File: config.mk
export PLATFORM = ihp-sg13g2
export DESIGN_NAME = frame_sched_ctrl
export DESIGN_NICKNAME = d
export VERILOG_FILES = /design/src/rtl/frame_sched_ctrl.sv
export SDC_FILE = /design/constraint.sdc
export NUM_CORES = 1
export LEC_CHECK = 0
export ABC_AREA = 1
export BUFFER_PORTS_ARGS = -buffer_cell sg13g2_buf_2
export CAP_MARGIN = 20
export CORE_ASPECT_RATIO = 1.2
export CORE_MARGIN = 24
export CORE_UTILIZATION = 47
export DETAILED_ROUTE_END_ITERATION = 6
export GPL_TIMING_DRIVEN = 0
export HOLD_SLACK_MARGIN = 0.08
export PLACE_DENSITY = 0.86
export SLEW_MARGIN = 20
export SYNTH_ARGS = -nofsm -noshare
export SYNTH_HDL_FRONTEND = slang
export SYNTH_SLANG_ARGS = --single-unit
File: constraint.sdc
create_clock -name clk_in -period 1.91 [get_ports clk_in]
set_input_delay 0 -clock clk_in [delete_from_list [all_inputs] [get_ports clk_in]]
set_output_delay 0 -clock clk_in [all_outputs]
set_load 0.02 [all_outputs]
File: src/rtl/frame_sched_ctrl.sv
// Ping-pong frame buffer write sequencer and frame encoder launcher.
// Optional stall counter is enabled by defining FRAME_SCHED_STALL_CNT_EN.
module frame_sched_ctrl #(
  parameter int SAMPLE_W  = 16,
  parameter int FRAME_LEN = 256,
  parameter int ADDR_W    = 8
) (
  input  logic                clk_in,
  input  logic                rst,
  input  logic                enable,
  input  logic                s_valid,
  input  logic [SAMPLE_W-1:0] s_data,
  output logic                s_ready,
  output logic                buf_we,
  output logic [ADDR_W:0]     buf_waddr,
  output logic [SAMPLE_W-1:0] buf_wdata,
  output logic                enc_start,
  output logic                enc_bank,
  input  logic                enc_done,
  output logic                busy,
  output logic [1:0]          bank_full,
  output logic [15:0]         frame_cnt,
  output logic [15:0]         stall_cnt
);

  typedef enum logic {E_IDLE, E_RUN} enc_state_t;

  enc_state_t        state_reg;
  logic              wr_bank_reg;
  logic [ADDR_W-1:0] wr_ptr_reg;
  logic              rd_bank_reg;
  logic [1:0]        bank_full_reg;
  logic              enc_start_reg;
  logic              enc_bank_reg;
  logic              busy_reg;
  logic [15:0]       frame_cnt_reg;

  logic              accept;
  logic              frame_done;
  logic              enc_finish;
  logic [1:0]        set_mask;
  logic [1:0]        clr_mask;
  logic [1:0]        bank_full_next;

  assign s_ready    = enable & ~rst & ~bank_full_reg[wr_bank_reg];
  assign accept     = s_valid & s_ready;
  assign frame_done = accept && (wr_ptr_reg == ADDR_W'(FRAME_LEN - 1));
  assign enc_finish = (state_reg == E_RUN) && enc_done;

  assign buf_we    = accept;
  assign buf_waddr = {wr_bank_reg, wr_ptr_reg};
  assign buf_wdata = s_data;

  // A bank being filled is never the bank being encoded, so set and clear never collide.
  genvar gi;
  generate
    for (gi = 0; gi < 2; gi++) begin : g_bank
      assign set_mask[gi] = frame_done && (int'(wr_bank_reg) == gi);
      assign clr_mask[gi] = enc_finish && (int'(rd_bank_reg) == gi);
    end
  endgenerate

  assign bank_full_next = (bank_full_reg & ~clr_mask) | set_mask;

  always_ff @(posedge clk_in) begin
    if (rst) begin
      state_reg     <= E_IDLE;
      wr_bank_reg   <= 1'b0;
      wr_ptr_reg    <= '0;
      rd_bank_reg   <= 1'b0;
      bank_full_reg <= 2'b00;
      enc_start_reg <= 1'b0;
      enc_bank_reg  <= 1'b0;
      busy_reg      <= 1'b0;
      frame_cnt_reg <= 16'd0;
    end else begin
      bank_full_reg <= bank_full_next;
      enc_start_reg <= 1'b0;

      if (accept) begin
        if (frame_done) begin
          wr_ptr_reg  <= '0;
          wr_bank_reg <= ~wr_bank_reg;
        end else begin
          wr_ptr_reg  <= wr_ptr_reg + 1'b1;
        end
      end

      case (state_reg)
        E_IDLE: begin
          // Launch only on the registered flag, giving one cycle of latency.
          if (bank_full_reg[rd_bank_reg]) begin
            enc_start_reg <= 1'b1;
            enc_bank_reg  <= rd_bank_reg;
            busy_reg      <= 1'b1;
            state_reg     <= E_RUN;
          end
        end
        E_RUN: begin
          if (enc_done) begin
            rd_bank_reg   <= ~rd_bank_reg;
            frame_cnt_reg <= frame_cnt_reg + 16'd1;
            busy_reg      <= 1'b0;
            state_reg     <= E_IDLE;
          end
        end
        default: state_reg <= E_IDLE;
      endcase
    end
  end

  assign enc_start = enc_start_reg;
  assign enc_bank  = enc_bank_reg;
  assign busy      = busy_reg;
  assign bank_full = bank_full_reg;
  assign frame_cnt = frame_cnt_reg;

`ifdef FRAME_SCHED_STALL_CNT_EN
  logic [15:0] stall_cnt_reg;

  always_ff @(posedge clk_in) begin
    if (rst) begin
      stall_cnt_reg <= 16'd0;
    end else if (s_valid && !s_ready && (stall_cnt_reg != 16'hFFFF)) begin
      stall_cnt_reg <= stall_cnt_reg + 16'd1;
    end
  end

  assign stall_cnt = stall_cnt_reg;
`else
  assign stall_cnt = 16'd0;
`endif

endmodule

# Yosys cells after proc, flatten, opt, wreduce, memory -nomap -nowiden
# Index checks and enable logic that the tools add are counted.
# word_totals
regBits,32
word_cells,51
out_inout_bits,64
# op_classes
reduce_logical,11
n_addsub,2
eq_ne,3
bitwise_logic,13
n_lt_le_gt_ge,2
muxes,11
# ops
cell,count
$add A16 B1 Y16 const B,1
$add A8 B1 Y8 const B,1
$eq A8 B8 Y1 const B,1
$mux W1,8
$mux W8,1
$reduce_and A2 Y1,4
$not A1 Y1,7
$logic_and A1 B1 Y1,6
$lt A1 B2 Y1 const B,2
$ne A2 B2 Y1 const B,2
$pmux W1 S2,2
$and A1 B1 Y1,3
$and A2 B2 Y2,1
$not A2 Y2,1
$or A2 B2 Y2,1
$reduce_or A2 Y1,1

# Depth between registers and ports, before layout
# Gate-level depths: netlist (run 1).
# depth
depth_word,8
depth_mapped,10
ltp_nobuf,10

# Worst setup path before layout (run 1)
# OpenSTA, ideal clock, no wires.
# synth_path
kind,flip-flop to flip-flop
startpoint,"register frame_cnt_reg[0], in the netlist frame_cnt[0]"
endpoint,"register frame_cnt_reg[15], in the netlist frame_cnt[15]"
n_path_buf,0
stages_incl_launch_ff,10
arrival_ps,1290
setup_slack_ps,501
synth_period_minus_slack_ps,1409
setup_ps,119
path_cell_list,dfrbpq_1 -> nand2_1 -> nor2_2 -> nand4_1 -> nor3_2 -> nand4_1 -> nor3_2 -> nand3_1 -> nand2b_2 -> nor2b_2
# synth_via
elab_chain_len,1
# synth_lines
item,line_no,source
"start, declared",36,logic [15:0] frame_cnt_reg;
"start signal, assigned",102,frame_cnt_reg <= frame_cnt_reg + 16'd1;
$add A16 B1 Y16,102,
# No other way between the ends.
# A chain may end at the register's enable or synchronous reset.

# Final worst setup path (run 1)
# layout_path
startpoint,register state_reg
endpoint,"register frame_cnt_reg[15], in the netlist frame_cnt[15]"
# layout_via
elab_chain_len,1
# layout_lines
item,line_no,source
"start, declared",28,enc_state_t state_reg;
"start signal, assigned",67,state_reg <= E_IDLE;
"start signal, assigned",96,state_reg <= E_RUN;
"start signal, assigned",104,state_reg <= E_IDLE;
$reduce_and A2 Y1 (no line),-,
# No other way between the ends.

==> flow_summary_export.csv, run 1 <==
group,metric,value,unit
run_status,status,"completed",
grt,grt_remaining_overflow,0,
placed_design,routabilityCongestion,0.550,
setup_path,worstReg2RegStart,"state_reg$_SDFF_PP0_",
setup_path,worst_setup_path_start_kind,"register",
floorplanning,die_width,120,µm
floorplanning,die_area,16000,µm²
power,power_frac_seq,69.4,%
setup_path,cp_cell_sequence,"nand2_2 > nor2_2 > nand4_1 > nor3_2 > nand4_1 > nor3_2 > nand3_1 > nand2b_2 > nor2b_2",
setup_path,worst-path-buf-inv,0,
timing,finClkSkew,2.34,ps
final_layout,fin_cells,312,
setup_path,slowest_stage,"dfrbpq_1",
final_layout,final_cell_mix,"52 x buf_2, 40 x buf_1, 32 x dfrbpq_1, 32 x tiehi, 29 x nor2_1",
setup_path,cp-startpoint,"state_reg$_SDFF_PP0_",
placed_design,dp_hpwl,5500,µm
clocking,clockBufferDepth,2,
timing,finalMaxSlewViolations,0,
grt,track_usage,5.71,%
grt,grt_pass1_wl,9420,µm
timing,fin_setup_tns,0,ps
power,comb_power_share,6.3,%
clocking,cts_root_buffer,"buf_4",
floorplanning,nWellTaps,0,
detailed_routing,drcViolationCount,0,
synth,yosysWarnings,1,
floorplanning,rows,22,
detailed_routing,viasPerCell,4.40,
power,p_per_area,335,nW/µm²
floorplanning,start_util,48.5,%
clocking,clk_pin_slew_worst_paths,40,ps
job,cap_violations,0,
power,p_clk_share,24.3,%
timing,setup-violations-final,0,
clocking,cts_tree,"done",
placed_design,placed_cells,299,
power,leakagePower,146,nW
detailed_routing,wl,6390,µm
clocking,cts_buffers,9,
worst_hold_path,hold_class,"primary input to register",
grt,grt.metal3_usage,7.95,%
power,vdd_drop_max,2.48,mV
power,p_int,1.11,mW
setup_path,critPathMaxFanout,7,
detailed_routing,ant_nets,0,
clocking,cts_resized,0,
detailed_routing,wire_per_inst,20.5,µm
worst_hold_path,min-delay-start,"s_valid",
detailed_routing,dr.pass1.iters,4,
synth,ys_ff_latch,32,
final_layout,largest_reg_flops,16,
final_layout,final_common_cell,"buf_2",
grt,grt-busiest-layer,"Metal2",
timing,rsz0062_at_grt,"false",
clocking,cts_num_sinks,32,
timing,holdWs,92.6,ps
setup_path,endpoint_kind,"register",
placed_design,portBuffers,52,
clocking,h-tree-depth,3,
synth,synth-seq-area-share,54.3,%
detailed_routing,vias,1373,
timing,drv_fanout,0,
floorplanning,core-area,5950,µm²
clocking,clk_latency,220,ps
setup_path,cp.required,2020,ps
synth,ys.flop_type,"dfrbpq_1",
timing,hold_violations,0,
grt,antenna_found_initial,0,
grt,grt_use_metal4,0,%
setup_path,max_stage_delay,220,ps
timing,fin_crit,1630,ps
grt,first_global_vias,1431,
setup_path,critPathKind,"register to register",
setup_path,arrival,1730,ps
final_layout,nets,335,
final_layout,syn_to_final_growth,35.2,%
final_layout,diodes,0,
synth,synth.distinct_cells,22,
floorplanning,fp.dieH,134,µm
synth,synth.cell_area,2880,µm²
grt,metal2_usage,15.8,%
power,swShare,15.3,%
power,p_sw,0.200,mW
timing,max_freq,615,MHz
final_layout,drive_above_1_share,22.4,%
floorplanning,ios,85,
detailed_routing,dr.first_iter.drc_count,66,
synth,synth_cells,198,
timing,timing.final.crit_share,85.1,%
timing,worst_pin_slew,200,ps
timing,slew_headroom,92.0,%
grt,grt_max_degree,9,
setup_path,critPathTopFamily,"simple AND/OR/NAND/NOR gates",
synth,postSynthAreaPerCell,14.6,µm²
## metal layers
metal / vias to the layer above / wire length [µm]
Metal5: - / 0
Metal4: 0 / 86
Metal3: 21 / 2560
Metal2: 548 / 3740
Metal1: 804 / -
## final timing paths
check,endpoint,slack (ps),cells after the start
worst max-delay path,frame_cnt[15]$_SDFFE_PP0P_,280,9
worst min-delay path,wr_ptr_reg[0]$_SDFFE_PP0P_,90,4
worst min register to register,enc_bank$_SDFFE_PP0P_,310,2
worst max register to register,frame_cnt[15]$_SDFFE_PP0P_,280,9
## tightest hold or removal path: stages
cell	delay, ps
buf_2	50
and2_1	100
nor2_1	70
nor3_1	50
## cell usage after synthesis, drive strengths merged (2+ instances only)
library cell | count | share of area (%)
inv | 25 | 4.7
nand2 | 19 | 5.0
dfrbpq | 32 | 54
nor3 | 26 | 8.9
nand4 | 4 | 1.5
nand2b | 2 | 0.82
a21oi | 8 | 2.5
buf | 36 | 9.1
o21ai | 5 | 1.6
nor2b | 5 | 1.8
nor2 | 30 | 7.7
## metrics by stage
stage	area (µm²)	utilization, %	setup slack, ps	power, mW
2_1_floorplan	3220	-	501	0.970
3_3_place_gp	3690	62.1	300	0.992
3_5_place_dp	3710	62.4	247	0.994
4_1_cts	3890	65.4	234	1.31
5_1_grt	3900	65.6	61.8	1.36
6_report	3900	65.6	284	1.31
## power groups by stage
stage	registers [mW]	logic (mW)	clock network (mW)
2_1_floorplan	0.918	0.0521	0
3_3_place_gp	0.918	0.0741	0
3_5_place_dp	0.918	0.0765	0
4_1_cts	0.908	0.0794	0.328
5_1_grt	0.907	0.0919	0.356
6_report	0.908	0.0826	0.317
## logic make-up after synthesis
family,count (synthesis),synth area share [%]
and+or+nand+nor,90,27.3
buffers and inverters,61,13.8
DFF,32,54.3
AOI/OAI and AO/OA,13,4.09
other,2,0.503
## timing repair
item | 4_1_cts | 5_1_grt
hold endpoints to repair | 8 | 0
hold buffers | 3 | 0
endpoints found under the setup margin | 0 | 1
setup buffers | 0 | 1
## layout make-up
| type | count | area, µm² |
|---|---|---|
| plain buffers | 36 | 261 |
| fillers | 318 | 2050 |
| repair buffers | 59 | 550 |
| inverters | 25 | 136 |
| multi-input cells | 103 | 905 |
| clock buffers | 9 | 131 |
| tie cells | 48 | 348 |
| flip-flops and latches | 32 | 1570 |
Note: power is estimated with default switching activity, not from simulation.
==> inputs of run 2 (changes only) <==
GPL_ROUTABILITY_DRIVEN = 0   (was unset)
clock period = 1.5 ns   (was 1.91 ns; I/O delays follow)
==> run 2 against run 1 <==
Clock power grew 28%. Core utilization grew 1.5 points. Wire length grew 3.6%. Count of clock-buffer cells in the layout is the same. Cell count grew 3.5%. Non-clock buffer count grew 11. Global-route usage grew 0.090 points. Critical path type unchanged.
==> flow_summary_export.csv, run 2 (same netlist as run 1, synthesis figures left out) <==
group,metric,value,unit
setup_path,cp-startpoint,"state_reg$_SDFF_PP0_",
timing,fin_crit,1370,ps
floorplanning,die_area,16000,µm²
setup_path,worstReg2RegStart,"state_reg$_SDFF_PP0_",
grt,grt_remaining_overflow,0,
grt,grt_max_degree,9,
final_layout,nets,346,
timing,finClkSkew,4.60,ps
clocking,cts_tree,"done",
timing,max_freq,731,MHz
power,vdd_drop_max,4.04,mV
setup_path,critPathTopFamily,"simple AND/OR/NAND/NOR gates",
clocking,clockBufferDepth,2,
grt,antenna_found_initial,0,
timing,setup-violations-final,0,
clocking,cts_num_sinks,32,
setup_path,critPathKind,"register to register",
detailed_routing,wl,6620,µm
detailed_routing,drcViolationCount,0,
final_layout,regArea,1570,µm²
setup_path,r2r_cells,9,
final_layout,diodes,0,
detailed_routing,ant_nets,0,
power,leakagePower,141,nW
setup_path,worst-path-buf-inv,0,
setup_path,critPathMaxFanout,4,
detailed_routing,dr.pass1.iters,4,
detailed_routing,metal3_length,2600,µm
timing,finalMaxSlewViolations,0,
floorplanning,die_width,120,µm
final_layout,drive_above_1_share,22.6,%
detailed_routing,dr.first_iter.drc_count,85,
run_status,status,"completed",
detailed_routing,wl_metal4,43,µm
floorplanning,core-area,5950,µm²
clocking,clk_latency,220,ps
timing,worst_pin_slew,197,ps
timing,drv_fanout,0,
final_layout,fin_cells,323,
floorplanning,fp.dieH,134,µm
placed_design,placed_cells,299,
setup_path,r2r_setup_slack,130,ps
timing,fin_setup_tns,0,ps
final_layout,final_common_cell,"buf_1",
setup_path,max_stage_delay,210,ps
worst_hold_path,hold_class,"primary input to register",
floorplanning,start_util,48.5,%
clocking,cts_buffers,9,
setup_path,arrival,1470,ps
setup_path,endpoint_kind,"register",
detailed_routing,wl_metal2,3980,µm
final_layout,final_cell_mix,"52 x buf_1, 51 x buf_2, 32 x tiehi",
floorplanning,nWellTaps,0,
setup_path,critPathCapture,"frame_cnt[15]$_SDFFE_PP0P_",
power,p_per_area,418,nW/µm²
final_layout,fin_util,67.0,%
clocking,h-tree-depth,3,
floorplanning,rows,22,
clocking,cts_root_buffer,"buf_4",
grt,grt_pass1_wl,9610,µm
final_layout,multi_input_area,909,µm²
grt,track_usage,5.80,%
setup_path,cp_cell_sequence,"nand2_2 > nor2_2 > nand4_1 > nor3_2 > nand4_1 > nor3_2 > nand3_1 > nand2b_2 > nor2b_2",
detailed_routing,wire_per_inst,20.5,µm
detailed_routing,vias,1427,
timing,hold_violations,0,
grt,first_global_vias,1453,
floorplanning,ios,85,
timing,slew_headroom,92.1,%
detailed_routing,viasPerCell,4.42,
placed_design,portBuffers,52,
final_layout,largest_reg_flops,16,
final_layout,fillers,318,
placed_design,dp_hpwl,5500,µm
setup_path,reg2reg_to,"frame_cnt[15]$_SDFFE_PP0P_",
setup_path,critical_path_depth,9,
job,cap_violations,0,
clocking,clk_pin_slew_worst_paths,40,ps
setup_path,cp.required,1600,ps
setup_path,slowest_stage,"dfrbpq_2",
final_layout,syn_to_final_growth,38.2,%
timing,timing.final.crit_share,91.2,%
setup_path,worst_setup_path_start_kind,"register",
run 2: metal layers:
metal	GRT usage [%]	up-vias	share of wire (%)
Metal5	0	-	0
Metal4	0.0892	0	0.65
Metal3	8.02	17	39
Metal2	16.1	584	60
Metal1	-	826	-
run 2: power breakdown:
group / internal, mW / switching (mW)
Sequential: 1.16 / 0.00114
Combinational: 0.0356 / 0.0692
Clock: 0.219 / 0.187
run 2: timing repair:
item,4_1_cts,5_1_grt
hold buffers,3,0
cloned,0,0
hold endpoints to repair,9,0
pin swaps,5,6
gates resized for setup,0,4
setup endpoints to repair,4,6
setup buffers,6,7
run 2: worst min path at each step:
| stage | cells after the start | end | slack, ps | start |
|---|---|---|---|---|
| final | 4 | wr_ptr_reg[0]$_SDFFE_PP0P_ | 90 | s_valid |
| after global routing | 4 | wr_ptr_reg[0]$_SDFFE_PP0P_ | 110 | s_valid |
| after CTS | 4 | wr_ptr_reg[0]$_SDFFE_PP0P_ | 90 | s_valid |
| after detailed placement | 2 | buf_wdata[15] | 140 | s_data[15] |
| after global placement | 2 | buf_wdata[5] | 140 | s_data[5] |
| after floorplan | 1 | buf_wdata[0] | 90 | s_data[0] |
run 2: tightest hold or removal path, cell delays in order:
cell and delay (ps):
buf_2 50, and2_1 100, nor2_1 70, nor3_1 50
run 2: layout make-up:
cell class                      count  share of cell area, %
Buffer                             36                   6.55
Clock buffer                        9                   3.28
Inverter                           25                   3.41
Multi-Input combinational cell    103                   22.8
Sequential cell                    32                   39.5
Tie cell                           48                   8.74
Timing Repair Buffer               70                   15.7
run 2: stage by stage:
| stage | worst slack [ps] | power (mW) | hold WS [ps] | area [µm²] |
|---|---|---|---|---|
| after floorplan | 91.5 | 1.24 | 91.4 | 3220 |
| after global placement | -110 | 1.26 | 141 | 3690 |
| after detailed placement | -163 | 1.27 | 141 | 3710 |
| after CTS | 17.2 | 1.67 | 89.4 | 3940 |
| after global routing | -5.34 | 1.73 | 109 | 3990 |
| final | 132 | 1.67 | 93.1 | 3990 |
==> inputs of run 3 (changes only) <==
CORE_ASPECT_RATIO = 1.4   (was 1.2)
HOLD_SLACK_MARGIN = 0.06   (was 0.08)
==> run 3 against run 2 <==
Sequential share of layout area down 0.27 points. Final area up 0.68%. Hold slack worse by 12 ps. Wire length up 1.9%. Sequential power about the same. Critical endpoint is now frame_cnt[10]$_SDFFE_PP0P_. Cell count up 0.62%. Setup slack worse by 23 ps. Global-route usage up 0.11 points. Sequential cell count unchanged.
==> flow_summary_export.csv, run 3 (same netlist as run 1, synthesis figures left out) <==
group,metric,value,unit
power,p_clk_share,24.4,%
power,p_per_area,416,nW/µm²
detailed_routing,dr.first_iter.drc_count,76,
floorplanning,core-area,5720,µm²
run_status,status,"completed",
setup_path,cp.required,1580,ps
timing,holdWs,80.8,ps
power,p_sw,0.260,mW
worst_hold_path,min_path_cells,4,
power,total_power,1.67,mW
clocking,clockBufferDepth,2,
placed_design,place_ws,-147,ps
clocking,h-tree-depth,3,
placed_design,placed_cell_area,3710,µm²
final_layout,regArea,1570,µm²
placed_design,dp_hpwl,5480,µm
power,p_int,1.41,mW
setup_path,critPathMaxFanout,3,
detailed_routing,viasPerCell,4.38,
setup_path,arrival,1470,ps
timing,fin_setup_tns,0,ps
floorplanning,die_area,16100,µm²
floorplanning,start_util,50.5,%
detailed_routing,vias,1423,
clocking,cts_num_sinks,32,
detailed_routing,drcViolationCount,0,
grt,grt_pass1_wl,9690,µm
clocking,cts_tree,"done",
grt,track_usage,5.91,%
final_layout,final_cell_mix,"53 x buf_1, 52 x buf_2, 32 x tiehi",
floorplanning,ios,85,
power,leakagePower,125,nW
job,cap_violations,0,
placed_design,portBuffers,52,
clocking,cts_root_buffer,"buf_4",
setup_path,endpoint_kind,"register",
clocking,clk_latency,220,ps
grt,grt_max_degree,9,
timing,max_freq,719,MHz
power,swShare,15.6,%
power,power_frac_seq,69.2,%
final_layout,multi_input_area,920,µm²
power,comb_power_share,6.3,%
timing,finalMaxSlewViolations,0,
grt,first_global_vias,1444,
setup_path,worst_setup_path_start_kind,"primary input",
timing,setup_slack,109,ps
timing,setup-violations-final,0,
final_layout,nets,348,
detailed_routing,dr.pass1.iters,4,
floorplanning,nWellTaps,0,
final_layout,syn_to_final_growth,39.1,%
timing,timing.final.crit_share,92.8,%
timing,drv_fanout,0,
detailed_routing,wl,6750,µm
grt,antenna_found_initial,0,
final_layout,diodes,0,
timing,finClkSkew,2.75,ps
floorplanning,rows,23,
setup_path,critPathKind,"primary input to register",
floorplanning,die_width,114,µm
timing,slew_headroom,91.3,%
final_layout,fillers,290,
power,vdd_drop_max,6.15,mV
detailed_routing,wire_per_inst,20.8,µm
clocking,clk_pin_slew_worst_paths,40,ps
grt,grt_remaining_overflow,0,
floorplanning,fp.dieH,141,µm
final_layout,drive_above_1_share,23.4,%
timing,fin_crit,1390,ps
clocking,cts_buffers,9,
setup_path,r2r_cells,11,
detailed_routing,ant_nets,0,
worst_hold_path,hold_class,"primary input to register",
final_layout,final_area,4010,µm²
final_layout,largest_reg_flops,16,
timing,hold_violations,0,
timing,rsz0062_at_grt,"false",
final_layout,final_common_cell,"buf_1",
timing,worst_pin_slew,218,ps
[run 3: power groups by stage]
stage	Combinational [mW]	Sequential, mW	Clock, mW
after floorplan	0.0663	1.17	0
after global placement	0.0948	1.17	0
after detailed placement	0.0982	1.17	0
after CTS	0.102	1.16	0.418
after global routing	0.116	1.15	0.464
final	0.106	1.16	0.408
[run 3: layer usage]
layer,vias up,routed length (µm),track usage [%]
Metal3,10,2560,7.96
Metal5,-,0,0
Metal2,585,4160,16.6
Metal4,0,28,0
Metal1,828,-,-
[run 3: path summary, 6_finish.rpt]
kind,from,end,slack [ps]
min reg2reg,enc_bank$_SDFFE_PP0P_,enc_bank$_SDFFE_PP0P_,300
min,s_valid,wr_ptr_reg[0]$_SDFFE_PP0P_,80
max reg2reg,state_reg$_SDFF_PP0_,frame_cnt[10]$_SDFFE_PP0P_,140
max,enc_done,frame_cnt[10]$_SDFFE_PP0P_,110
[run 3: final cells by class]
type,count,share of cell area (%)
Sequential cell,32,39.2
Multi-Input combinational cell,103,22.9
Timing Repair Buffer,72,16.0
Tie cell,48,8.68
Buffer,36,6.51
Inverter,25,3.39
Clock buffer,9,3.25
[run 3: worst max-delay path, cell delays in order]
cell           delay [ps]
dlygate4sd3_1         350
buf_2                  90
nand2_2                60
nor2_2                 80
nand4_1               150
nor3_2                120
nand4_1               170
buf_1                 110
buf_1                  70
buf_1                  90
inv_1                  60
nor2_1                 40
nor3_1                 80
[run 3: timing repair]
item	CTS	global route
setup endpoints to repair	4	7
setup buffers	8	6
resized for setup	0	6
hold endpoints to repair	8	0
pin swaps	5	5
hold buffers	3	0
[run 3: stage by stage]
step / utilization, % / std cells
2_1_floorplan: - / 244
3_3_place_gp: 64.6 / 296
3_5_place_dp: 64.9 / 299
4_1_cts: 69.1 / 319
5_1_grt: 70.2 / 325
6_report: 70.2 / 325
